### src/rtl/gate_sweep_controller_if.sv
// Control/status bundle between a sweep harness and gate_sweep_controller.
//   start, abort       harness -> controller: begin / cancel a sweep
//   busy               controller is sequencing vectors
//   vec_idx            vector currently applied, {in0,in1}
//   result, fail_mask  captured gate output / mismatch per vector index
//   done, pass         one-cycle completion pulse / last sweep matched
interface gate_sweep_controller_if;
  logic       start;
  logic       abort;
  logic       busy;
  logic [1:0] vec_idx;
  logic [3:0] result;
  logic [3:0] fail_mask;
  logic       done;
  logic       pass;

  modport master (output start, abort,
                  input  busy, vec_idx, result, fail_mask, done, pass);
  modport slave  (input  start, abort,
                  output busy, vec_idx, result, fail_mask, done, pass);
endinterface

### src/rtl/gate_sweep_controller.sv
// Walks a 2-input gate through {in0,in1} = 00,01,10,11. Each vector is held
// SETTLE_CYCLES cycles, then the gate output is sampled for one cycle and
// compared against EXPECT[{in0,in1}].
//   clk, rst_n  clock, asynchronous active-low reset
//   ctl         control/status bundle (slave side)
//   dut_out     output of the gate under test
//   in0, in1    registered gate inputs; always equal vec_idx while busy
module gate_sweep_controller #(
  parameter int unsigned SETTLE_CYCLES = 4,       // 1..255
  parameter logic [3:0]  EXPECT        = 4'b0000  // bit index = {in0,in1}
) (
  input  logic                    clk,
  input  logic                    rst_n,
  gate_sweep_controller_if.slave  ctl,
  input  logic                    dut_out,
  output logic                    in0,
  output logic                    in1
);

  typedef enum logic [1:0] {IDLE, SETTLE, SAMPLE, DONE} state_t;

  localparam logic [7:0] CNT_LOAD = 8'(SETTLE_CYCLES - 1);

  state_t     state;
  logic [7:0] cnt;
  logic [1:0] vec_q;
  logic [3:0] result_q;
  logic [3:0] fail_q;
  logic       busy_q;
  logic       done_q;
  logic       pass_q;
  logic [1:0] vec_nxt;

  assign vec_nxt = vec_q + 2'd1;

  assign ctl.busy      = busy_q;
  assign ctl.vec_idx   = vec_q;
  assign ctl.result    = result_q;
  assign ctl.fail_mask = fail_q;
  assign ctl.done      = done_q;
  assign ctl.pass      = pass_q;

  always_ff @(posedge clk or negedge rst_n) begin
    if (!rst_n) begin
      state    <= IDLE;
      cnt      <= '0;
      vec_q    <= '0;
      in0      <= 1'b0;
      in1      <= 1'b0;
      result_q <= '0;
      fail_q   <= '0;
      busy_q   <= 1'b0;
      done_q   <= 1'b0;
      pass_q   <= 1'b0;
    end else begin
      done_q <= 1'b0;
      if (ctl.abort && state != IDLE) begin
        // Partial result/fail_mask are left visible for debug.
        state  <= IDLE;
        vec_q  <= '0;
        in0    <= 1'b0;
        in1    <= 1'b0;
        busy_q <= 1'b0;
        pass_q <= 1'b0;
      end else begin
        unique case (state)
          IDLE: begin
            if (ctl.start && !ctl.abort) begin
              state    <= SETTLE;
              cnt      <= CNT_LOAD;
              vec_q    <= '0;
              in0      <= 1'b0;
              in1      <= 1'b0;
              result_q <= '0;
              fail_q   <= '0;
              pass_q   <= 1'b0;
              busy_q   <= 1'b1;
            end
          end
          SETTLE: begin
            if (cnt == 8'd0) state <= SAMPLE;
            else             cnt   <= cnt - 8'd1;
          end
          SAMPLE: begin
            result_q[vec_q] <= dut_out;
            fail_q[vec_q]   <= dut_out ^ EXPECT[vec_q];
            if (vec_q == 2'd3) begin
              state  <= DONE;
              done_q <= 1'b1;
            end else begin
              // Gate inputs move only after the sample has been taken.
              vec_q      <= vec_nxt;
              {in0, in1} <= vec_nxt;
              cnt        <= CNT_LOAD;
              state      <= SETTLE;
            end
          end
          DONE: begin
            // fail_mask already holds the last vector's compare here.
            pass_q <= (fail_q == 4'd0);
            busy_q <= 1'b0;
            state  <= IDLE;
          end
          default: state <= IDLE;
        endcase
      end
    end
  end

endmodule

### src/flat_wrapper.sv
// flat-port wrapper written by rule: the top's interface ports become plain ports
module gate_sweep_controller_flat 
#(
  parameter int unsigned SETTLE_CYCLES = 4,                
  parameter logic [3:0]  EXPECT        = 4'b0000                          
)
  (clk, rst_n, dut_out, in0, in1, ctl_start, ctl_abort, ctl_busy, ctl_vec_idx, ctl_result, ctl_fail_mask, ctl_done, ctl_pass);
  gate_sweep_controller_if ctl_i ();
  input  logic clk;
  input  logic rst_n;
  input  logic dut_out;
  output logic in0;
  output logic in1;
  input wire logic [$bits(ctl_i.start)-1:0] ctl_start;
  input wire logic [$bits(ctl_i.abort)-1:0] ctl_abort;
  output wire logic [$bits(ctl_i.busy)-1:0] ctl_busy;
  output wire logic [$bits(ctl_i.vec_idx)-1:0] ctl_vec_idx;
  output wire logic [$bits(ctl_i.result)-1:0] ctl_result;
  output wire logic [$bits(ctl_i.fail_mask)-1:0] ctl_fail_mask;
  output wire logic [$bits(ctl_i.done)-1:0] ctl_done;
  output wire logic [$bits(ctl_i.pass)-1:0] ctl_pass;
  assign ctl_i.start = ctl_start;
  assign ctl_i.abort = ctl_abort;
  assign ctl_busy = ctl_i.busy;
  assign ctl_vec_idx = ctl_i.vec_idx;
  assign ctl_result = ctl_i.result;
  assign ctl_fail_mask = ctl_i.fail_mask;
  assign ctl_done = ctl_i.done;
  assign ctl_pass = ctl_i.pass;
  gate_sweep_controller #(.SETTLE_CYCLES(SETTLE_CYCLES), .EXPECT(EXPECT)) u_core (.clk(clk), .rst_n(rst_n), .ctl(ctl_i), .dut_out(dut_out), .in0(in0), .in1(in1));
endmodule
### config.mk
export PLATFORM = asap7
export DESIGN_NAME = gate_sweep_controller_flat
export DESIGN_NICKNAME = d
export VERILOG_FILES = /design/src/rtl/gate_sweep_controller_if.sv /design/src/rtl/gate_sweep_controller.sv /design/src/flat_wrapper.sv
export SDC_FILE = /design/constraint.sdc
export NUM_CORES = 1
export LEC_CHECK = 0
export BUFFER_PORTS_ARGS = -buffer_cell BUFx2_ASAP7_75t_R
export CAP_MARGIN = 20
export CORE_AREA = 1.5 1.5 7.4 7.6
export CORNER = TC
export DETAILED_ROUTE_END_ITERATION = 6
export DIE_AREA = 0 0 8.9 9.1
export GPL_ROUTABILITY_DRIVEN = 0
export PLACE_DENSITY = 0.74
export SYNTH_ARGS = -nofsm -noshare
export SYNTH_HDL_FRONTEND = slang
export SYNTH_SLANG_ARGS = --single-unit
### constraint.sdc
# times in ps, capacitances in fF
create_clock -name clk -period 300 [get_ports clk]
set_input_delay 15 -clock clk [delete_from_list [all_inputs] [get_ports clk]]
set_output_delay 15 -clock clk [all_outputs]
set_load 2 [all_outputs]
; ---- Yosys cells after proc, flatten, opt, wreduce, memory -nomap -nowiden
; Index checks and enable logic that the tools add are counted.
[word_totals]
output_inout_bits = 15
wordCells = 80
register_bits = 25
input_bits = 5
[classes]
n_addsub = 2
eq_ne = 10
n_mux = 37
n_lt_le_gt_ge = 2
n_reduce_logical = 17
bitwise_logic = 2
[ops]
columns = operator, n
row1 = 8-bit 2-to-1 mux, 3
row2 = 8-bit case mux with 3 select lines, 1
row3 = 4-bit case mux with 2 select lines, 2
row4 = 2-bit 2-to-1 mux, 7
row5 = 1-bit 2-to-1 mux, 13
row6 = 3-bit nonzero test, 3
row7 = 4-bit bitwise mux, 2
row8 = 8-bit zero test, 1
row9 = 1-bit case mux with 2 select lines, 4
row10 = 2-bit case mux with 4 select lines, 1
row11 = "8-bit by 1-bit subtractor with 8-bit output, second input constant", 1
row12 = "2-bit == test, second input constant", 3
row13 = "3-bit by 1-bit != test with 1-bit output, second input constant", 2
row14 = 3-bit AND reduction, 2
row15 = 5-bit AND reduction, 1
row16 = 4-bit zero test, 1
row17 = 4-bit 2-to-1 mux, 1
row18 = "2-bit != test, second input constant", 2
row19 = 2-bit case mux with 2 select lines, 1
row20 = 2-bit AND reduction, 2
row21 = 2-bit nonzero test, 2
row22 = 1-bit logical AND, 3
row23 = "2-bit by 3-bit less-than comparator with 1-bit output, second input constant", 1
row24 = "3-bit by 2-bit != test with 1-bit output, second input constant", 1
row25 = 10 further kinds, 10

; ---- Depth between registers and ports, before layout
; Gate-level depths: netlist of the first run.
[logic_depth]
word_depth = 6
depth_mapped = 6
ltp_nobuf = 5

; ---- Worst setup path before layout of the first run
; OpenSTA, ideal clock, no wires.
[synth_timing]
path_type = register to register
start = register u_core.cnt[0]
end = register u_core.cnt[4]
required_time_ps = 272.4
slack_ps = 41.1
t_arrival_ps = 231.3
period_less_slack_ps = 258.9
n_path_buf = 0
stages_incl_launch_ff = 6
setup_ps = 27.6
path_cell_list = DFFASRHQNx1 > AND5x2 > AND3x4 > AOI221x1 > OA21x2 > OAI22x1
[synth_via]
elab_chain_cells = 3
elab_cells_between_ends = 6
classes_between = add/sub: 1 / eq/ne: 1 / mux: 2 / reduce/logical: 2
[synth_rtl]
columns = element, line
row1 = "start, declared", gate_sweep_controller.sv:25  ; logic [7:0] cnt;
row2 = "start signal, assigned", gate_sweep_controller.sv:82  ; else cnt <= cnt - 8'd1;
row3 = 8-bit by 1-bit subtractor with 8-bit output / 8-bit zero test (equally long branches), "gate_sweep_controller.sv:82, gate_sweep_controller.sv:81"
row4 = 8-bit 2-to-1 mux / 2-bit != test (equally long branches), --
row5 = 8-bit case mux with 3 select lines / 5-bit AND reduction (equally long branches), --
; Several ways; a longest one is shown, not always the timed one. The select of a mux whose other input is x is not followed.
; A chain may end at the register's enable or synchronous reset.

; ---- Final worst setup path of the first run
[layout_timing]
start = register u_core.cnt[3]
end = register u_core.cnt[4]
; Same word-level chain as after synthesis.

==> impl_metrics.json, run 1 <==
{
  "cts.sink_count": 19,
  "drive_above_1_share_pct": 30.1,
  "grt_pass1_vias": 1114,
  "slowest_stage": "DFFASRHQNx1",
  "reg2reg_to": "u_core.cnt[4]",
  "grt_pass1_wl_microns": 490,
  "slew_headroom_pct": 74.5,
  "wl_microns": 289,
  "power_leakage_nw": 14.2,
  "critPathMaxFanout": 6,
  "finalHoldViolCount": 0,
  "fin_nets": 169,
  "crit_required_ps": 329,
  "clock_skew_ps": 3.59,
  "rr_startpoint": "u_core.cnt[3]",
  "worst-path-buf-inv": 0,
  "synth.area.top_cells": "DFFASRHQNx1 44%, AO21x1 8.6%, INVx1 5.9%",
  "min_from": "ctl_abort",
  "slew_viol_final": 0,
  "vdd_ir_drop_max_mv": 5.96,
  "powerDensity_nw_per_um2": 10700,
  "syn_area_per_cell_sq_um": 0.133,
  "dp_hpwl_microns": 228,
  "synthCells": 123,
  "clk_pin_slew_ps": 32,
  "wl_per_cell_microns": 1.40,
  "grt_start_max_net_pins": 20,
  "hold_depth": 3,
  "cts_tree": "built",
  "diodes": 0,
  "cp-end-kind": "register",
  "maxCapViolations": 0,
  "drt-pass1-iter-count": 2,
  "critPathKind": "reg -> reg",
  "numCtsBuffers": 3,
  "drc": 0,
  "fin_crit_ps": 271,
  "synth.distinct_cells": 24,
  "numPortBuffers": 19,
  "finalCritPeriodShare_pct": 90.2,
  "root_buffer": "BUFx2",
  "die-width_microns": 8.90,
  "syn_area_sq_um": 16.3,
  "cp-start-kind": "register",
  "rrSetupSlack_ps": 29,
  "core_sq_um": 35.0,
  "status": "finished, final reports clean",
  "vias": 1233,
  "clk_path_buf_depth": 2,
  "setup_violations": 0,
  "row_count": 22,
  "drt_first_iter_violations": 35,
  "htreeDepth": 1,
  "ys_ff_latch": 19,
  "yosys_warnings": 1,
  "cts_setup_buffers": 0,
  "io_pins": 20,
  "yosysTopAreaCell": "DFFASRHQNx1",
  "yosysSeqAreaShare_pct": 44.2,
  "post-route-util_pct": 57.3,
  "cpLargestDelayFamily": "compound AO/OA/AOI/OAI gates",
  "vias_per_cell": 5.96,
  "worstMarginPinSlew_ps": 81.6,
  "grt_usage_pct": 4.72,
  "path_cells": "AND5x2, AND3x4, AOI221x1, OA21x2, OAI22x1",
  "fp.dieH_microns": 9.10,
  "drtAntennaViolNets": 0,
  "synth_top_area_share_pct": 44.2,
  "max_stage_delay_ps": 79,
  "reg2reg_depth": 5,
  "arrival_ps": 300,
  "start_util_pct": 46.6,
  "insertion_delay_ps": 45,
  "rsz0062_at_grt": "false",
  "overflow": 0,
  "area_growth_pct": 22.8,
  "hold_class": "in -> reg",
  "whs_endpoint": "u_core.cnt[5]",
  "fp.dieArea_sq_um": 81.0,
  "fin_tns_setup_ps": 0,
  "fmax_mhz": 3700
}
worst max-delay path by stage:
stage | start | endpoint | slack (ps) | cells after the start
after floorplan | u_core.cnt[0] | u_core.cnt[4] | 41 | 5
after detailed placement | u_core.cnt[3] | u_core.cnt[4] | 29 | 5
final | u_core.cnt[3] | u_core.cnt[4] | 29 | 5
after global routing | u_core.cnt[3] | u_core.cnt[4] | 24 | 5
after CTS | u_core.cnt[3] | u_core.cnt[4] | 31 | 5
after global placement | u_core.cnt[3] | u_core.cnt[4] | 35 | 5
sequential cells by signal, indices dropped and copies added (netlist names):
register              count
u_core.ctl.pass           1
u_core.in1                1
u_core.ctl.busy           1
u_core.state              2
u_core.ctl.result         1
u_core.in0                1
u_core.ctl.done           1
u_core.cnt                8
u_core.ctl.fail_mask      3
per-stage QoR:
stage / std cells / setup WS, ps / area [sq um] / total power, mW / hold WS, ps
2_1_floorplan: 141 / 41.1 / 17.1 / 0.161 / -6.16
3_3_place_gp: 200 / 35.4 / 19.5 / 0.179 / 28.9
3_5_place_dp: 200 / 28.8 / 19.5 / 0.180 / 29.5
4_1_cts: 207 / 30.7 / 20.0 / 0.216 / 2.33
5_1_grt: 207 / 23.5 / 20.0 / 0.224 / 3.05
6_report: 207 / 29.4 / 20.0 / 0.215 / 3.65
synthesized netlist by cell type:
cell type,number
NAND2x1,7
OR3x1,5
OR2x2,1
BUFx2,7
XOR2x2,1
AO21x1,16
AND2x2,3
DFFASRHQNx1,19
BUFx3,3
AND3x4,1
MAJx2,1
NOR2x1,5
OA21x2,9
AOI21x1,4
OAI21x1,1
AOI221x1,1
AND5x2,1
AND4x1,3
OR5x1,1
OAI22x1,1
AO32x1,5
AND3x1,5
INVx1,22
TIEHIx1,1
where the power goes:
part | internal [mW] | switching, mW | total [mW]
clock network | 0.0136 | 0.0220 | 0.0357
registers | 0.0699 | 0.0129 | 0.0828
logic | 0.0468 | 0.0494 | 0.0962
total | 0.130 | 0.0843 | 0.215
metal layers:
| metal | up-vias | routed length (microns) | share of wire (%) | global-route usage, % |
|---|---|---|---|---|
| M3 | 83 | 141 | 49 | 9.50 |
| M7 | - | 0 | 0 | 0 |
| M1 | 470 | - | - | - |
| M2 | 659 | 104 | 36 | 10.2 |
| M4 | 21 | 25 | 8.7 | 0.765 |
| M6 | 0 | 0 | 0 | 0 |
| M5 | 0 | 18 | 6.2 | 2.59 |
layout make-up:
type / instances / area [sq um]
Clock buffer: 4 / 0.292
Fill cell: 183 / 14.9
Inverter: 22 / 0.962
Multi-Input combinational cell: 71 / 7.32
Sequential cell: 19 / 7.20
Tap cell: 44 / 1.28
Tie cell: 19 / 0.831
Timing Repair Buffer: 28 / 2.13
cells in the final DEF, fill, tap and decap left out, types with 6 or more instances in the layout:
cell         netlist  layout
AO21x1            16      16
BUFx2              7      26
BUFx3              3       6
DFFASRHQNx1       19      19
INVx1             22      22
NAND2x1            7       7
OA21x2             9       9
TIEHIx1            1      19
worst min-delay path: stages:
cell and delay (ps):
BUFx2 21, OR5x1 24, OAI21x1 8
repair_timing:
action,in CTS,in global routing
endpoints found under the setup margin,0,0
gates resized for setup,0,0
hold endpoints to repair,20,0
hold buffers,3,0
cell families (layout without fill, tap and decap cells):
| group | Yosys count | count (layout) | share of synthesized area, % |
|---|---|---|---|
| xor+xnor | 1 | 1 | 0.984 |
| flops | 19 | 19 | 44.2 |
| fa+ha+maj | 1 | 1 | 0.805 |
| other cells | 1 | 19 | 0.268 |
| compound gates | 37 | 37 | 23.5 |
| buf+inv | 32 | 54 | 10.6 |
| simple gates | 32 | 32 | 19.6 |
Power figures use the tool's default switching activity.
==> run 2: changes to the inputs <==
GPL_TIMING_DRIVEN = 0   (was default)
==> impl_metrics.json, run 2 (synthesis gave the netlist of run 1 again) <==
{
  "powerDensity_nw_per_um2": 10500,
  "fmax_mhz": 3630,
  "fin_nets": 173,
  "final_area_sq_um": 20.3,
  "fin_tns_setup_ps": 0,
  "wl_m2_microns": 107,
  "drc": 0,
  "drt-pass1-iter-count": 3,
  "start_util_pct": 46.6,
  "postLayoutSetupSlackWorst_ps": 24.4,
  "cp-start-kind": "register",
  "slew_headroom_pct": 74.1,
  "worstMarginPinSlew_ps": 82.9,
  "fillers": 189,
  "clk_path_buf_depth": 2,
  "finalCritPeriodShare_pct": 91.9,
  "clock_skew_ps": 4.35,
  "placed_area_sq_um": 19.8,
  "dp_hpwl_microns": 239,
  "io_pins": 20,
  "critPathMaxFanout": 6,
  "grt_pass1_wl_microns": 520,
  "report.power.total_uw": 214,
  "numCtsBuffers": 3,
  "dr_wl_m3_microns": 162,
  "status": "finished, final reports clean",
  "worst-path-buf-inv": 0,
  "arrival_ps": 306,
  "path_cells": "AND5x2, AND3x4, AOI221x1, OA21x2, OAI22x1",
  "drtAntennaViolNets": 0,
  "dp_worst_setup_slack_ps": 27.2,
  "slowest_stage": "DFFASRHQNx1",
  "wl_per_cell_microns": 1.47,
  "finalHoldViolCount": 0,
  "drive_above_1_share_pct": 31.7,
  "rsz0062_at_grt": "false",
  "final_cell_mix": "33 x BUFx2, 22 x INVx1, 19 x DFFASRHQNx1, 19 x TIEHIx1, 16 x AO21x1",
  "grt_pass1_vias": 1165,
  "drt_first_iter_violations": 27,
  "final_common_cell": "BUFx2",
  "holdWs_ps": 2.52,
  "top_register": "u_core.cnt",
  "grt_start_max_net_pins": 20,
  "critPathKind": "reg -> reg",
  "slew_viol_final": 0,
  "cts_setup_buffers": 0,
  "fin_cells": 211,
  "power_leakage_nw": 14.6,
  "grt_usage_pct": 4.96,
  "htreeDepth": 1,
  "insertion_delay_ps": 46,
  "area_growth_pct": 24.3,
  "cp-startpoint": "u_core.cnt[0]",
  "dr_wl_m4_microns": 23,
  "cpLargestDelayFamily": "compound AO/OA/AOI/OAI gates",
  "maxCapViolations": 0,
  "cts_tree": "built",
  "setup_violations": 0,
  "vias": 1245,
  "top_layer": "M5",
  "row_count": 22,
  "fin_crit_ps": 276,
  "min_from": "ctl_abort",
  "clk_pin_slew_ps": 33,
  "root_buffer": "BUFx2",
  "max_stage_delay_ps": 81,
  "fp.dieH_microns": 9.10,
  "cp-end-kind": "register",
  "rr_startpoint": "u_core.cnt[0]",
  "core_sq_um": 35.0,
  "cts.sink_count": 19,
  "vdd_ir_drop_max_mv": 5.69,
  "diodes": 0,
  "post-route-util_pct": 58.0,
  "crit_required_ps": 330,
  "place_inst": 204,
  "die-width_microns": 8.90,
  "wl_microns": 310,
  "vias_per_cell": 5.90,
  "largest_reg_flops": 8,
  "fp.dieArea_sq_um": 81.0,
  "hold_class": "in -> reg",
  "numPortBuffers": 19,
  "overflow": 0
}
[run 2: layout make-up]
| class | count | area (sq um) | share of cell area, % |
|---|---|---|---|
| well taps | 44 | 1.28 | 6.33 |
| flip-flops and latches | 19 | 7.20 | 35.5 |
| tie cells | 19 | 0.831 | 4.10 |
| clock buffers | 4 | 0.292 | 1.44 |
| multi-input cells | 71 | 7.32 | 36.1 |
| inverters | 22 | 0.962 | 4.75 |
| plain buffers | 10 | 0.773 | 3.81 |
| repair buffers | 22 | 1.60 | 7.91 |
[run 2: path summary, 6_finish.rpt]
path,to,slack [ps],cells past startpoint
worst max-delay path,u_core.cnt[4],24,5
worst min-delay path,u_core.cnt[5],3,3
worst max register to register,u_core.cnt[4],24,5
worst min register to register,u_core.cnt[4],61,1
max in group asynchronous,u_core.ctl.fail_mask[1],270,3
min in group asynchronous,u_core.ctl.busy,3,3
[run 2: report_power, final]
| group | switching (mW) | internal (mW) |
|---|---|---|
| sequential | 0.0138 | 0.0699 |
| clock | 0.0228 | 0.0136 |
| combinational | 0.0489 | 0.0447 |
| total | 0.0855 | 0.128 |
[run 2: what timing repair did]
action                                  4_1_cts  5_1_grt
hold buffers                                  3        0
resized for setup                             0        0
hold endpoints to repair                     20        0
endpoints found under the setup margin        0        0
[run 2: worst min-delay path, cell delays in order]
cell	delay, ps
BUFx2	21
OR5x1	24
OAI21x1	8
[run 2: per-layer routing]
metal / vias up / global-route usage, %
M1: 478 / -
M2: 685 / 10.8
M3: 63 / 10.1
M4: 19 / 1.12
M5: 0 / 2.16
M6: 0 / 0
M7: - / 0
==> run 3: changes to the inputs <==
==> constraint.sdc (replaced) <==
# times in ps, capacitances in fF
create_clock -name clk -period 300 [get_ports clk]
set_input_delay 30 -clock clk [delete_from_list [all_inputs] [get_ports clk]]
set_output_delay 30 -clock clk [all_outputs]
set_load 2 [all_outputs]
==> impl_metrics.json, run 3 (synthesis gave the netlist of run 1 again) <==
{
  "status": "finished, final reports clean",
  "insertion_delay_ps": 46,
  "core_sq_um": 35.0,
  "io_pins": 20,
  "slowest_stage": "DFFASRHQNx1",
  "drt-pass1-iter-count": 2,
  "maxCapViolations": 0,
  "critPathMaxFanout": 6,
  "fp.dieH_microns": 9.10,
  "rsz0062_at_grt": "false",
  "grt_usage_pct": 4.90,
  "power_leakage_nw": 14.5,
  "grt_pass1_vias": 1150,
  "place_inst": 204,
  "fmax_mhz": 3620,
  "root_buffer": "BUFx2",
  "fp.dieArea_sq_um": 81.0,
  "ctsResizeCount": 0,
  "drtAntennaViolNets": 0,
  "worst-path-buf-inv": 0,
  "dr_wl_m3_microns": 159,
  "rr_startpoint": "u_core.cnt[0]",
  "top_layer": "M5",
  "wl_per_cell_microns": 1.47,
  "finalHoldViolCount": 0,
  "cp-end-kind": "register",
  "drive_above_1_share_pct": 30.9,
  "cp-start-kind": "register",
  "hold_class": "in -> async",
  "vdd_ir_drop_max_mv": 5.41,
  "fin_cells": 209,
  "slew_headroom_pct": 73.8,
  "crit_required_ps": 330,
  "top_register": "u_core.cnt",
  "rrSetupSlack_ps": 24,
  "area_growth_pct": 23.4,
  "wl_microns": 308,
  "dr_wl_m4_microns": 19,
  "row_count": 22,
  "slew_viol_final": 0,
  "drc": 0,
  "dp_hpwl_microns": 239,
  "numCtsBuffers": 3,
  "vias_per_cell": 5.94,
  "cts.sink_count": 19,
  "clock_skew_ps": 4.01,
  "arrival_ps": 306,
  "diodes": 0,
  "fin_crit_ps": 276,
  "start_util_pct": 46.6,
  "overflow": 0,
  "grt_pass1_wl_microns": 513,
  "cts_tree": "built",
  "final_common_cell": "BUFx2",
  "reg2reg_depth": 5,
  "reg2reg_to": "u_core.cnt[4]",
  "largest_reg_flops": 8,
  "htreeDepth": 1,
  "setup_violations": 0,
  "finalCritPeriodShare_pct": 92.0,
  "report.power.total_uw": 214,
  "max_stage_delay_ps": 81,
  "fin_nets": 171,
  "powerDensity_nw_per_um2": 10600,
  "drt_first_iter_violations": 29,
  "die-width_microns": 8.90,
  "final_cell_mix": "31 x BUFx2, 22 x INVx1, 19 x DFFASRHQNx1, 19 x TIEHIx1, 16 x AO21x1",
  "fin_tns_setup_ps": 0,
  "cpLargestDelayFamily": "compound AO/OA/AOI/OAI gates",
  "grt_start_max_net_pins": 20,
  "clk_pin_slew_ps": 33,
  "clk_path_buf_depth": 2,
  "critPathKind": "reg -> reg",
  "worstMarginPinSlew_ps": 83.7,
  "vias": 1242,
  "wl_m2_microns": 111,
  "numPortBuffers": 19,
  "path_cells": "AND5x2, AND3x4, AOI221x1, OA21x2, OAI22x1"
}
run 3: cell count changes in the layout (fill, tap and decap cells not counted), sizes merged:
cell and delta:
BUF -2
run 3: per-stage QoR:
stage | hold slack (ps) | setup WS [ps] | instance area (sq um) | util [%]
2_1_floorplan | 8.84 | 41.1 | 17.1 | -
3_3_place_gp | 44.3 | 29.3 | 19.8 | 56.5
3_5_place_dp | 44.5 | 27.2 | 19.8 | 56.5
4_1_cts | 3.94 | 25.3 | 20.1 | 57.5
5_1_grt | 2.39 | 15.8 | 20.1 | 57.5
6_report | 2.53 | 24.1 | 20.1 | 57.5
run 3: power breakdown:
part           switching, mW  leakage [nW]  internal (mW)  total (mW)
clock network         0.0230         0.273         0.0136      0.0366
logic                 0.0488          11.3         0.0443      0.0932
registers             0.0138          2.88         0.0699      0.0837
run 3: area by class of cell:
class	instances	area (sq um)
multi-input cells	71	7.32
well taps	44	1.28
tie cells	19	0.831
repair buffers	20	1.46
inverters	22	0.962
clock buffers	4	0.292
flip-flops and latches	19	7.20
fillers	190	14.8
plain buffers	10	0.773
run 3: repair_timing:
item / in CTS / in global routing
hold buffers: 1 / 0
hold endpoints to repair: 19 / 0
setup buffers: 0 / 0
endpoints found under the setup margin: 0 / 0
run 3: how the worst max path moves through the flow:
stage	startpoint	to	slack, ps	cells past startpoint
detailed placement	u_core.cnt[0]	u_core.cnt[4]	27	5
floorplan	u_core.cnt[0]	u_core.cnt[4]	41	5
global route	u_core.cnt[0]	u_core.cnt[3]	16	5
finish	u_core.cnt[0]	u_core.cnt[4]	24	5
CTS	u_core.cnt[0]	u_core.cnt[4]	25	5
global placement	u_core.cnt[0]	u_core.cnt[4]	29	5
run 3: worst reg2reg max path: stages, from the launching register on:
cell         delay, ps
DFFASRHQNx1         81
AND5x2              53
AND3x4              32
AOI221x1            42
OA21x2              38
OAI22x1             15
run 3: metal layers:
| metal | GRT usage, % | vias up |
|---|---|---|
| M6 | 0 | 0 |
| M7 | 0 | - |
| M5 | 2.16 | 0 |
| M4 | 1.02 | 19 |
| M2 | 10.8 | 686 |
| M3 | 9.86 | 63 |
| M1 | - | 474 |
